===== src/rtl/sm_init_sequencer.sv =====
// Start-up sequencer for the Sherman-Morrison detector: loads the signature RAM, fills the
// inverse-correlation RAM with beta*I, then enables the core for one frame.
// Optional build macro SM_SEQ_SKIP_SIG_EN adds skip_sig to reuse the previous signature.
module sm_init_sequencer #(
    parameter int unsigned NUM_BANDS              = 126,
    parameter int unsigned PIXEL_DATA_WIDTH       = 16,
    parameter int unsigned CORRELATION_DATA_WIDTH = 48,
    parameter int unsigned MAT_ADDR_WIDTH         = $clog2(NUM_BANDS * NUM_BANDS),
    parameter int unsigned SIG_ADDR_WIDTH         = $clog2(NUM_BANDS)
) (
    input  logic                              clk,
    input  logic                              reset,
    input  logic                              start,
`ifdef SM_SEQ_SKIP_SIG_EN
    input  logic                              skip_sig,
`endif
    input  logic [CORRELATION_DATA_WIDTH-1:0] cfg_beta,
    input  logic [31:0]                       cfg_num_pixels,
    input  logic [PIXEL_DATA_WIDTH-1:0]       sig_tdata,
    input  logic                              sig_tvalid,
    output logic                              sig_tready,
    output logic                              sig_wr_en,
    output logic [SIG_ADDR_WIDTH-1:0]         sig_wr_addr,
    output logic [PIXEL_DATA_WIDTH-1:0]       sig_wr_data,
    output logic                              mat_wr_en,
    input  logic                              mat_wr_ready,
    output logic [MAT_ADDR_WIDTH-1:0]         mat_wr_addr,
    output logic [CORRELATION_DATA_WIDTH-1:0] mat_wr_data,
    output logic                              core_enable,
    input  logic                              pix_done,
    output logic                              busy,
    output logic                              done
);

    typedef enum logic [2:0] {
        StIdle,
        StLoadSig,
        StInitMat,
        StRun,
        StDone
    } state_e;

    localparam logic [SIG_ADDR_WIDTH-1:0] SigLast = SIG_ADDR_WIDTH'(NUM_BANDS - 1);
    localparam logic [MAT_ADDR_WIDTH-1:0] MatLast = MAT_ADDR_WIDTH'(NUM_BANDS * NUM_BANDS - 1);

    state_e                            state_q, state_d;
    logic [SIG_ADDR_WIDTH-1:0]         sig_cnt_q, sig_cnt_d;
    logic [SIG_ADDR_WIDTH-1:0]         row_q, row_d;
    logic [SIG_ADDR_WIDTH-1:0]         col_q, col_d;
    logic [MAT_ADDR_WIDTH-1:0]         mat_addr_q, mat_addr_d;
    logic [31:0]                       pix_cnt_q, pix_cnt_d;
    logic [CORRELATION_DATA_WIDTH-1:0] beta_q, beta_d;
    logic [31:0]                       num_pix_q, num_pix_d;
    logic                              core_enable_q;
    logic                              skip_load;

`ifdef SM_SEQ_SKIP_SIG_EN
    assign skip_load = skip_sig;
`else
    assign skip_load = 1'b0;
`endif

    always_comb begin
        state_d     = state_q;
        sig_cnt_d   = sig_cnt_q;
        row_d       = row_q;
        col_d       = col_q;
        mat_addr_d  = mat_addr_q;
        pix_cnt_d   = pix_cnt_q;
        beta_d      = beta_q;
        num_pix_d   = num_pix_q;
        sig_tready  = 1'b0;
        sig_wr_en   = 1'b0;
        sig_wr_addr = '0;
        sig_wr_data = '0;
        mat_wr_en   = 1'b0;
        mat_wr_addr = '0;
        mat_wr_data = '0;

        unique case (state_q)
            StIdle, StDone: begin
                if (start) begin
                    beta_d     = cfg_beta;
                    num_pix_d  = cfg_num_pixels;
                    sig_cnt_d  = '0;
                    row_d      = '0;
                    col_d      = '0;
                    mat_addr_d = '0;
                    pix_cnt_d  = '0;
                    state_d    = skip_load ? StInitMat : StLoadSig;
                end
            end
            StLoadSig: begin
                sig_tready = 1'b1;
                if (sig_tvalid) begin
                    sig_wr_en   = 1'b1;
                    sig_wr_addr = sig_cnt_q;
                    sig_wr_data = sig_tdata;
                    if (sig_cnt_q == SigLast) begin
                        state_d = StInitMat;
                    end else begin
                        sig_cnt_d = sig_cnt_q + SIG_ADDR_WIDTH'(1);
                    end
                end
            end
            StInitMat: begin
                // Row/col track the linear address so the diagonal test needs no multiplier.
                mat_wr_en   = 1'b1;
                mat_wr_addr = mat_addr_q;
                mat_wr_data = (row_q == col_q) ? beta_q : '0;
                if (mat_wr_ready) begin
                    if (mat_addr_q == MatLast) begin
                        state_d = StRun;
                    end else begin
                        mat_addr_d = mat_addr_q + MAT_ADDR_WIDTH'(1);
                        if (col_q == SigLast) begin
                            col_d = '0;
                            row_d = row_q + SIG_ADDR_WIDTH'(1);
                        end else begin
                            col_d = col_q + SIG_ADDR_WIDTH'(1);
                        end
                    end
                end
            end
            StRun: begin
                if (pix_done) begin
                    pix_cnt_d = pix_cnt_q + 32'd1;
                end
                // Leave as soon as the final pulse lands; a zero-length frame leaves at once.
                if ((pix_cnt_q == num_pix_q) || (pix_done && (pix_cnt_d == num_pix_q))) begin
                    state_d = StDone;
                end
            end
            default: state_d = StIdle;
        endcase
    end

    always_ff @(posedge clk) begin
        if (reset) begin
            state_q       <= StIdle;
            sig_cnt_q     <= '0;
            row_q         <= '0;
            col_q         <= '0;
            mat_addr_q    <= '0;
            pix_cnt_q     <= '0;
            beta_q        <= '0;
            num_pix_q     <= '0;
            core_enable_q <= 1'b0;
        end else begin
            state_q       <= state_d;
            sig_cnt_q     <= sig_cnt_d;
            row_q         <= row_d;
            col_q         <= col_d;
            mat_addr_q    <= mat_addr_d;
            pix_cnt_q     <= pix_cnt_d;
            beta_q        <= beta_d;
            num_pix_q     <= num_pix_d;
            core_enable_q <= (state_d == StRun);
        end
    end

    assign core_enable = core_enable_q;
    assign busy        = (state_q == StLoadSig) || (state_q == StInitMat) || (state_q == StRun);
    assign done        = (state_q == StDone);

endmodule


===== config.mk =====
export PLATFORM = ihp-sg13g2
export DESIGN_NAME = sm_init_sequencer
export DESIGN_NICKNAME = d
export VERILOG_FILES = /design/src/rtl/sm_init_sequencer.sv
export SDC_FILE = /design/constraint.sdc
export NUM_CORES = 1
export LEC_CHECK = 0
export BUFFER_PORTS_ARGS = -buffer_cell sg13g2_buf_2
export CAP_MARGIN = 20
export CORE_AREA = 25 25 219 222
export DETAILED_ROUTE_END_ITERATION = 7
export DIE_AREA = 0 0 244 247
export HOLD_SLACK_MARGIN = 0.06
export PLACE_DENSITY = 0.67
export SYNTH_ARGS = -nofsm -noshare
export SYNTH_HDL_FRONTEND = slang
export SYNTH_SLANG_ARGS = --single-unit

===== constraint.sdc =====
create_clock -name clk -period 2.9 [get_ports clk]
set_input_delay 0.29 -clock clk [delete_from_list [all_inputs] [get_ports clk]]
set_output_delay 0.29 -clock clk [all_outputs]
set_load 0.05 [all_outputs]

# Word level (Yosys, flattened, before mapping)
# Index checks and enable logic that the tools add are counted.
# word_totals
out_inout_bits	91
inputBits	102
reg_bits	151
# classes
reduce_logical	14
muxes	38
n_addsub	5
eq_ne	17
# op_table
cell	count
two-way mux 32 bit	3
two-way mux 48 bit	2
two-way mux 7 bit	11
equality test 32 bit	2
one-hot mux 32 bit (2 select lines)	1
two-way mux 14 bit	4
one-hot mux 7 bit (2 select lines)	3
adder 32 x 1 -> 32 bit (second input constant)	1
two-way mux 16 bit	2
one-hot mux 14 bit (2 select lines)	1
adder 7 x 1 -> 7 bit (second input constant)	3
two-way mux 3 bit	6
adder 14 x 1 -> 14 bit (second input constant)	1
equality test 14 bit (second input constant)	1
equality test 7 bit (second input constant)	2
inequality test 2 bit (second input constant)	6
one-hot mux 3 bit (4 select lines)	1
equality test 3 x 2 -> 1 bit (second input constant)	3
AND reduction 4 bit	2
equality test 7 bit	1
nonzero test 2 bit	3
AND reduction 5 bit	1
two-way mux 1 bit	4
AND reduction 2 bit	2
6 further kinds	8

# Longest topological paths before layout
# Gate-level depths: netlist of run 1.
# logic_depth
ltp_word	9
depth_mapped	12
depth_no_buf	8

# Worst setup path after synthesis of run 1
# Ideal clock, no wire load.
# synth_path
kind	input -> register
start	input pix_done
end	register core_enable_q (netlist: core_enable)
stages	12
path_buffers	4
t_arrival_ns	1.714
setup_ns	0.126
setup_slack_ns	1.060
t_required_ns	2.774
cell_sequence	buf_8 > and4_1 > buf_8 > and4_1 > buf_8 > and4_1 > buf_1 > xnor2_1 > nor4_2 > nand4_1 > o21ai_1 > o21ai_1
# synth_via
elab_chain_len	8
# synth_lines
element	line_no	text
from (decl)	30	input logic pix_done,
two-way mux 32 bit	126	if (pix_done) begin
two-way mux 32 bit	80	unique case (state_q)
equality test 32 bit	130	if ((pix_cnt_q == num_pix_q) || (pix_done && (pix_cnt_d == num_pix_q))) begin
logical AND 1 bit *	130	
logical OR 1 bit *	130	
two-way mux 3 bit *	130	
one-hot mux 3 bit (4 select lines) *	80	
equality test 3 x 2 -> 1 bit *	158	core_enable_q <= (state_d == StRun);
to (signal assigned)	158	
to (decl)	54	logic core_enable_q;
# Every way passes the cells marked *; elsewhere a longest branch is shown, timed or not. The select of a mux whose other input is x is not followed.
# A chain may end at the register's enable or synchronous reset.

# Worst setup path after layout of run 1
# layout_path
start	register state_q[1]
end	output mat_wr_data[47]
# layout_via
elab_chain_len	2
# layout_lines
element	line_no	text
from (decl)	46	state_e state_q, state_d;
from (signal assigned)	140	state_q <= StIdle;
from (signal assigned)	150	state_q <= state_d;
equality test 3 x 2 -> 1 bit	80	
two-way mux 48 bit	80	
to (decl)	28	output logic [CORRELATION_DATA_WIDTH-1:0] mat_wr_data,
# Every way passes these cells.

==> flow_metrics.tcl, run 1 <==
set metrics [dict create \
    vias_per_cell 5.59 \
    holdPathEnd "num_pix_q[4]" \
    syn_avg_cell_area_um2 14.6 \
    drtIter0Drc 493 \
    num_vias 8503 \
    dp.final_hpwl_um 29700 \
    grt_pass1_vias 8702 \
    route.detailed.drc 0 \
    ys_types 36 \
    die_y_um 247 \
    htree_levels 5 \
    track_usage 0.0812 \
    highest_layer "Metal5" \
    setup_tns_ns 0 \
    skew_ns 0.00559 \
    p_seq_frac 0.521 \
    critPathKind "register to output pin" \
    register_area_um2 7400 \
    clockPowerShare 0.420 \
    syn-instance-count 1144 \
    slowest_delay_ns 0.37 \
    ant_nets 0 \
    yosysSeqAreaShare 0.442 \
    critPathBufInv 4 \
    violations "max-fanout violations" \
    drv_cap 0 \
    area_growth_pct 23.3 \
    relSlewSlack 0.828 \
    dr_wl_metal4_um 993 \
    min_from "cfg_num_pixels[4]" \
    worst_path_dominant_cell_family "simple AND/OR/NAND/NOR gates" \
    switching_share 0.171 \
    cp_slowest_cell "nor3_1" \
    finalCritPeriodShare 0.868 \
    required_ns 2.61 \
    ff2ff_setup_slack_ns 0.77 \
    clock_latency_ns 0.37 \
    drv_fanout 1 \
    synth-seq-cells 151 \
    filler_cell_count 2134 \
    worstPathArrival_ns 2.23 \
    cts_buffer_depth 3 \
    rr_startpoint "pix_cnt_q[0]" \
    antenna_found_initial 0 \
    final_util 0.553 \
    max_freq_ghz 0.397 \
    row_count 51 \
    wl_metal3_um 17700 \
    cp_max_fo 8 \
    start_util 0.449 \
    postCtsSetupRepairBufs 0 \
    core_um2 37300 \
    wl_per_cell_um 24.5 \
    cts-buffers-inserted 49 \
    hold_class "primary input to register" \
    gp_congestion 0.586 \
    metal2_length_um 18600 \
    cts.sinks 151 \
    report.final.slew_viol_count 0 \
    nWellTaps 0 \
    drive_gt1_frac 0.164 \
    io_buffers 192 \
    end_kind "output pin" \
    rsz0062_at_grt "false" \
    hold_viol 0 \
    syn_area_um2 16700 \
    synthFlopType "dfrbpq_1" \
    period_needed_ns 2.52 \
    r2r_end "core_enable" \
    grt-ovfl-total 0 \
    reg2reg_depth 10 \
    dr.pass1.iters 5 \
    status "complete, but fails checks" \
    ios 193 \
    grt_first_pass_wirelength_um 57600 \
    path_common_cell "buf_1" \
    path_clk_slew_ns 0.02 \
    worst_slew_pin_slew_ns 0.430 \
    leakagePower_nw 1140 \
    grt_max_degree 17 \
    switchingPower_w 0.000966 \
    yosys_warnings 1 \
    drt_wl_total_um 37200 \
    cts_tree "done" \
    ir_drop_uv 8780 \
    nets 1615 \
    power_frac_comb 0.059 \
    p_int_w 0.00468 \
    dieArea_um2 60300 \
    path_cells "nor2b_1 > nand2b_1 > inv_1 > nand3_1 > nor3_1 > buf_1 > buf_1 > and2_1 > buf_2" \
    diodes 0 \
    multi_input_area_um2 8060 \
    setup_viol 0 \
    clockRootBuffer "buf_8" \
    hold_path_depth 3 \
    start_kind "register" \
    die_x_um 244 \
    power_density_nw_per_um2 274 \
]
## layout by cell type (no fill, tap or decap)
| cell | instances |
|---|---|
| nand2_1 | 219 |
| buf_2 | 193 |
| dfrbpq_1 | 151 |
| tiehi | 151 |
| a21oi_1 | 130 |
| and2_1 | 107 |
| buf_1 | 85 |
| nor2_1 | 57 |
| xnor2_1 | 42 |
| nand3_1 | 40 |
| nor3_1 | 38 |
| o21ai_1 | 36 |
| inv_1 | 35 |
| buf_8 | 33 |
| nand4_1 | 31 |
| nand2b_1 | 20 |
| nor2b_1 | 19 |
| xor2_1 | 18 |
| buf_16 | 16 |
| and4_1 | 14 |
| a22oi_1 | 13 |
| nand3b_1 | 12 |
| or2_1 | 12 |
| nor4_1 | 10 |
| mux2_1 | 10 |
| a21o_1 | 6 |
| a221oi_1 | 5 |
| nor4_2 | 3 |
| and3_1 | 3 |
| or4_1 | 3 |
| and3_2 | 2 |
| or3_1 | 2 |
| and4_2 | 1 |
| mux4_1 | 1 |
| nor2_2 | 1 |
| dlygate4sd3_1 | 1 |
## flip-flops by register name, summed over array words and instances, names as in the netlist
name	cells
row_q	7
sig_cnt_q	7
num_pix_q	32
core_enable	1
beta_q	48
mat_addr_q	14
col_q	7
state_q	3
pix_cnt_q	32
## cell families after synthesis
logic type / after synthesis / share of synthesized area
compound gates: 190 / 0.107
mux: 11 / 0.0131
flops: 151 / 0.442
other cells: 1 / 0.000434
simple gates: 594 / 0.309
xor+xnor: 60 / 0.0521
buf+inv: 137 / 0.0759
## layout make-up
cell class | instances | share of cell area
clock buffers | 49 | 0.0729
clock inverters | 9 | 0.00237
inverters | 26 | 0.00686
multi-input cells | 855 | 0.391
flip-flops and latches | 151 | 0.359
tie cells | 151 | 0.0531
repair buffers | 279 | 0.116
## tightest hold or removal path: stages
cell     delay [ns]
buf_2          0.06
nand2_1        0.03
a21oi_1        0.05
## worst max-delay path by stage
stage | start | slack [ns] | to | depth (start not counted)
3_5_place_dp | pix_done | 0.71 | core_enable | 10
5_1_grt | state_q[1] | 0.1 | mat_wr_data[0] | 9
3_3_place_gp | pix_done | 0.73 | state_q[1] | 10
2_1_floorplan | pix_done | 1.06 | core_enable | 12
4_1_cts | state_q[1] | 0.35 | mat_wr_data[0] | 9
6_report | state_q[1] | 0.38 | mat_wr_data[47] | 9
## what timing repair did
item	in CTS	in global routing
hold buffers	1	0
endpoints found under the hold margin	1	0
resized for setup	0	0
## metal layers
layer | track usage | vias up
Metal5 | 0 | -
Metal4 | 0.00128 | 2
Metal3 | 0.140 | 179
Metal2 | 0.188 | 3803
Metal1 | - | 4519
## per-stage QoR
stage          instances  setup slack (ns)  area (µm²)  total power [W]  hold WS (ns)
6_report            1520             0.384       20600          0.00565        0.0905
5_1_grt             1520            0.0958       20600          0.00584        0.0602
4_1_cts             1520             0.346       20600          0.00569        0.0631
3_5_place_dp        1461             0.708       19100          0.00330         0.290
3_3_place_gp        1461             0.729       19100          0.00329         0.284
2_1_floorplan       1294              1.06       17800          0.00317         0.277
## power groups by stage
| stage | Sequential [W] | Clock [W] | Combinational (W) |
|---|---|---|---|
| floorplan | 0.00295 | 0 | 0.000217 |
| detailed placement | 0.00297 | 0 | 0.000329 |
| finish | 0.00294 | 0.00237 | 0.000333 |
| global route | 0.00295 | 0.00251 | 0.000375 |
| global placement | 0.00297 | 0 | 0.000327 |
| CTS | 0.00294 | 0.00241 | 0.000332 |
## cell usage after synthesis, types with 14 or more instances
cell	instances	area (µm²)
nand2b_1	20	181
o21ai_1	36	327
and4_1	14	203
and2_1	107	971
nor3_1	38	345
xnor2_1	42	610
inv_1	26	142
buf_1	81	588
dfrbpq_1	151	7400
nand4_1	31	337
a21oi_1	130	1180
nand3_1	40	363
nor2_1	57	414
nor2b_1	19	172
xor2_1	18	261
nand2_1	219	1590
Power figures use the tool's default switching activity.
==> inputs of run 2 (changes only) <==
- BUFFER_PORTS_ARGS: -buffer_cell sg13g2_buf_2 -> -buffer_cell sg13g2_buf_1
==> run 2 against run 1 <==
Compared with the run above: the flow still finishes with violations (max-fanout violations); die area stayed put; cell area is 1.6% lower; non-clock buffer count is 1 higher; register-to-register slack better by 0.03 ns; core utilization is 0.87 points lower; flip-flop and latch count stayed put; worst setup slack better by 0.034 ns; routed wire length is 3.0% lower.
==> flow_metrics.tcl, run 2 (same netlist as run 1, synthesis figures left out) <==
set metrics [dict create \
    largest_reg_flops 48 \
    hold_class "primary input to register" \
    vias_per_cell 5.52 \
    setup.worst_path.start "state_q[1]" \
    io_buffers 192 \
    start_util 0.449 \
    largest_register "beta_q" \
    wl_per_cell_um 23.8 \
    path_cells "nor2b_1 > nand2b_1 > inv_1 > nand3_1 > nor3_1 > buf_2 > buf_1 > and2_1 > buf_1" \
    nets 1616 \
    clockRootBuffer "buf_8" \
    cts-buffers-inserted 49 \
    period_needed_ns 2.48 \
    finalWorstSetupSlack_ns 0.418 \
    path_clk_slew_ns 0.02 \
    max_freq_ghz 0.403 \
    critPathKind "register to output pin" \
    critPathBufInv 4 \
    drive_gt1_frac 0.0381 \
    cp_max_fo 7 \
    status "complete, but fails checks" \
    ant_nets 0 \
    rsz0062_at_grt "false" \
    final_util 0.544 \
    drt_wl_total_um 36100 \
    relSlewSlack 0.773 \
    cts.repair.resized 0 \
    min_from "cfg_num_pixels[1]" \
    hold_viol 0 \
    path_common_cell "buf_1" \
    grt_pass1_vias 8605 \
    power_density_nw_per_um2 278 \
    drv_fanout 1 \
    worst_path_dominant_cell_family "simple AND/OR/NAND/NOR gates" \
    setup_viol 0 \
    violations "max-fanout violations" \
    skew_ns 0.00813 \
    dieArea_um2 60300 \
    grt_max_degree 17 \
    core_um2 37300 \
    area_growth_pct 21.4 \
    ios 193 \
    cts_tree "done" \
    cts.sinks 151 \
    worst_slew_pin_slew_ns 0.568 \
    cp_slowest_cell "nor3_1" \
    grt_first_pass_wirelength_um 56100 \
    rr_startpoint "pix_cnt_q[1]" \
    drtIter0Drc 497 \
    final_cell_mix "277 x buf_1, 219 x nand2_1, 151 x dfrbpq_1, 151 x tiehi, 130 x a21oi_1" \
    nWellTaps 0 \
    die_y_um 247 \
    place_ws_ns 0.642 \
    antenna_found_initial 0 \
    start_kind "register" \
    whs_ns 0.0864 \
    die_x_um 244 \
    htree_levels 5 \
    dr.pass1.iters 4 \
    end_kind "output pin" \
    track_usage 0.0793 \
    gp_congestion 0.580 \
    clock_latency_ns 0.37 \
    row_count 51 \
    cts_buffer_depth 3 \
    route.detailed.drc 0 \
    worstPathArrival_ns 2.19 \
    required_ns 2.61 \
    slowest_delay_ns 0.47 \
    final_common_cell "buf_1" \
    num_vias 8394 \
    finalCritPeriodShare 0.856 \
    leakagePower_nw 1150 \
    diodes 0 \
    setup_tns_ns 0 \
    dp.final_hpwl_um 29300 \
    drv_cap 0 \
    ir_drop_uv 3660 \
    grt-ovfl-total 0 \
    largestRegisters "beta_q x48, num_pix_q x32, pix_cnt_q x32" \
    report.final.slew_viol_count 0 \
]
run 2: power by group:
part / internal (W) / switching (W)
registers: 0.00291 / 0.0000331
logic: 0.000112 / 0.000206
clock network: 0.00164 / 0.000730
run 2: tightest hold or removal path, delay by kind of cell:
| kind | cells | cell delay [ns] |
|---|---|---|
| AND/OR/NAND/NOR | 1 | 0.03 |
| AO/OA/AOI/OAI | 1 | 0.05 |
| buffers and inverters | 1 | 0.05 |
run 2: final cells by class:
cell class / instances / area, µm²
flip-flops and latches: 151 / 7400
repair buffers: 280 / 2060
clock inverters: 9 / 49.0
inverters: 26 / 142
multi-input cells: 855 / 8060
tie cells: 151 / 1100
clock buffers: 49 / 1500
fillers: 2151 / 17000
run 2: worst paths after layout:
path | cells past startpoint | endpoint | slack (ns)
hold reg to reg | 2 | beta_q[5] | 0.29
setup / recovery | 9 | mat_wr_data[41] | 0.42
hold / removal | 3 | num_pix_q[1] | 0.09
setup reg to reg | 8 | state_q[1] | 0.80
run 2: what timing repair did:
| item | 4_1_cts | 5_1_grt |
|---|---|---|
| hold buffers | 0 | 1 |
| setup buffers | 0 | 0 |
| endpoints found under the hold margin | 0 | 1 |
run 2: routing by layer:
| layer | up-vias | wire length (µm) | global-route usage |
|---|---|---|---|
| Metal1 | 4523 | - | - |
| Metal2 | 3742 | 17900 | 0.183 |
| Metal3 | 129 | 17300 | 0.136 |
| Metal4 | 0 | 938 | 0.00192 |
| Metal5 | - | 0 | 0 |
run 2: through the flow:
| step | cells | area, µm² | power (W) |
|---|---|---|---|
| finish | 1521 | 20300 | 0.00564 |
| global route | 1521 | 20300 | 0.00582 |
| CTS | 1520 | 20300 | 0.00567 |
| detailed placement | 1462 | 18700 | 0.00328 |
| global placement | 1462 | 18700 | 0.00328 |
| floorplan | 1294 | 17800 | 0.00317 |
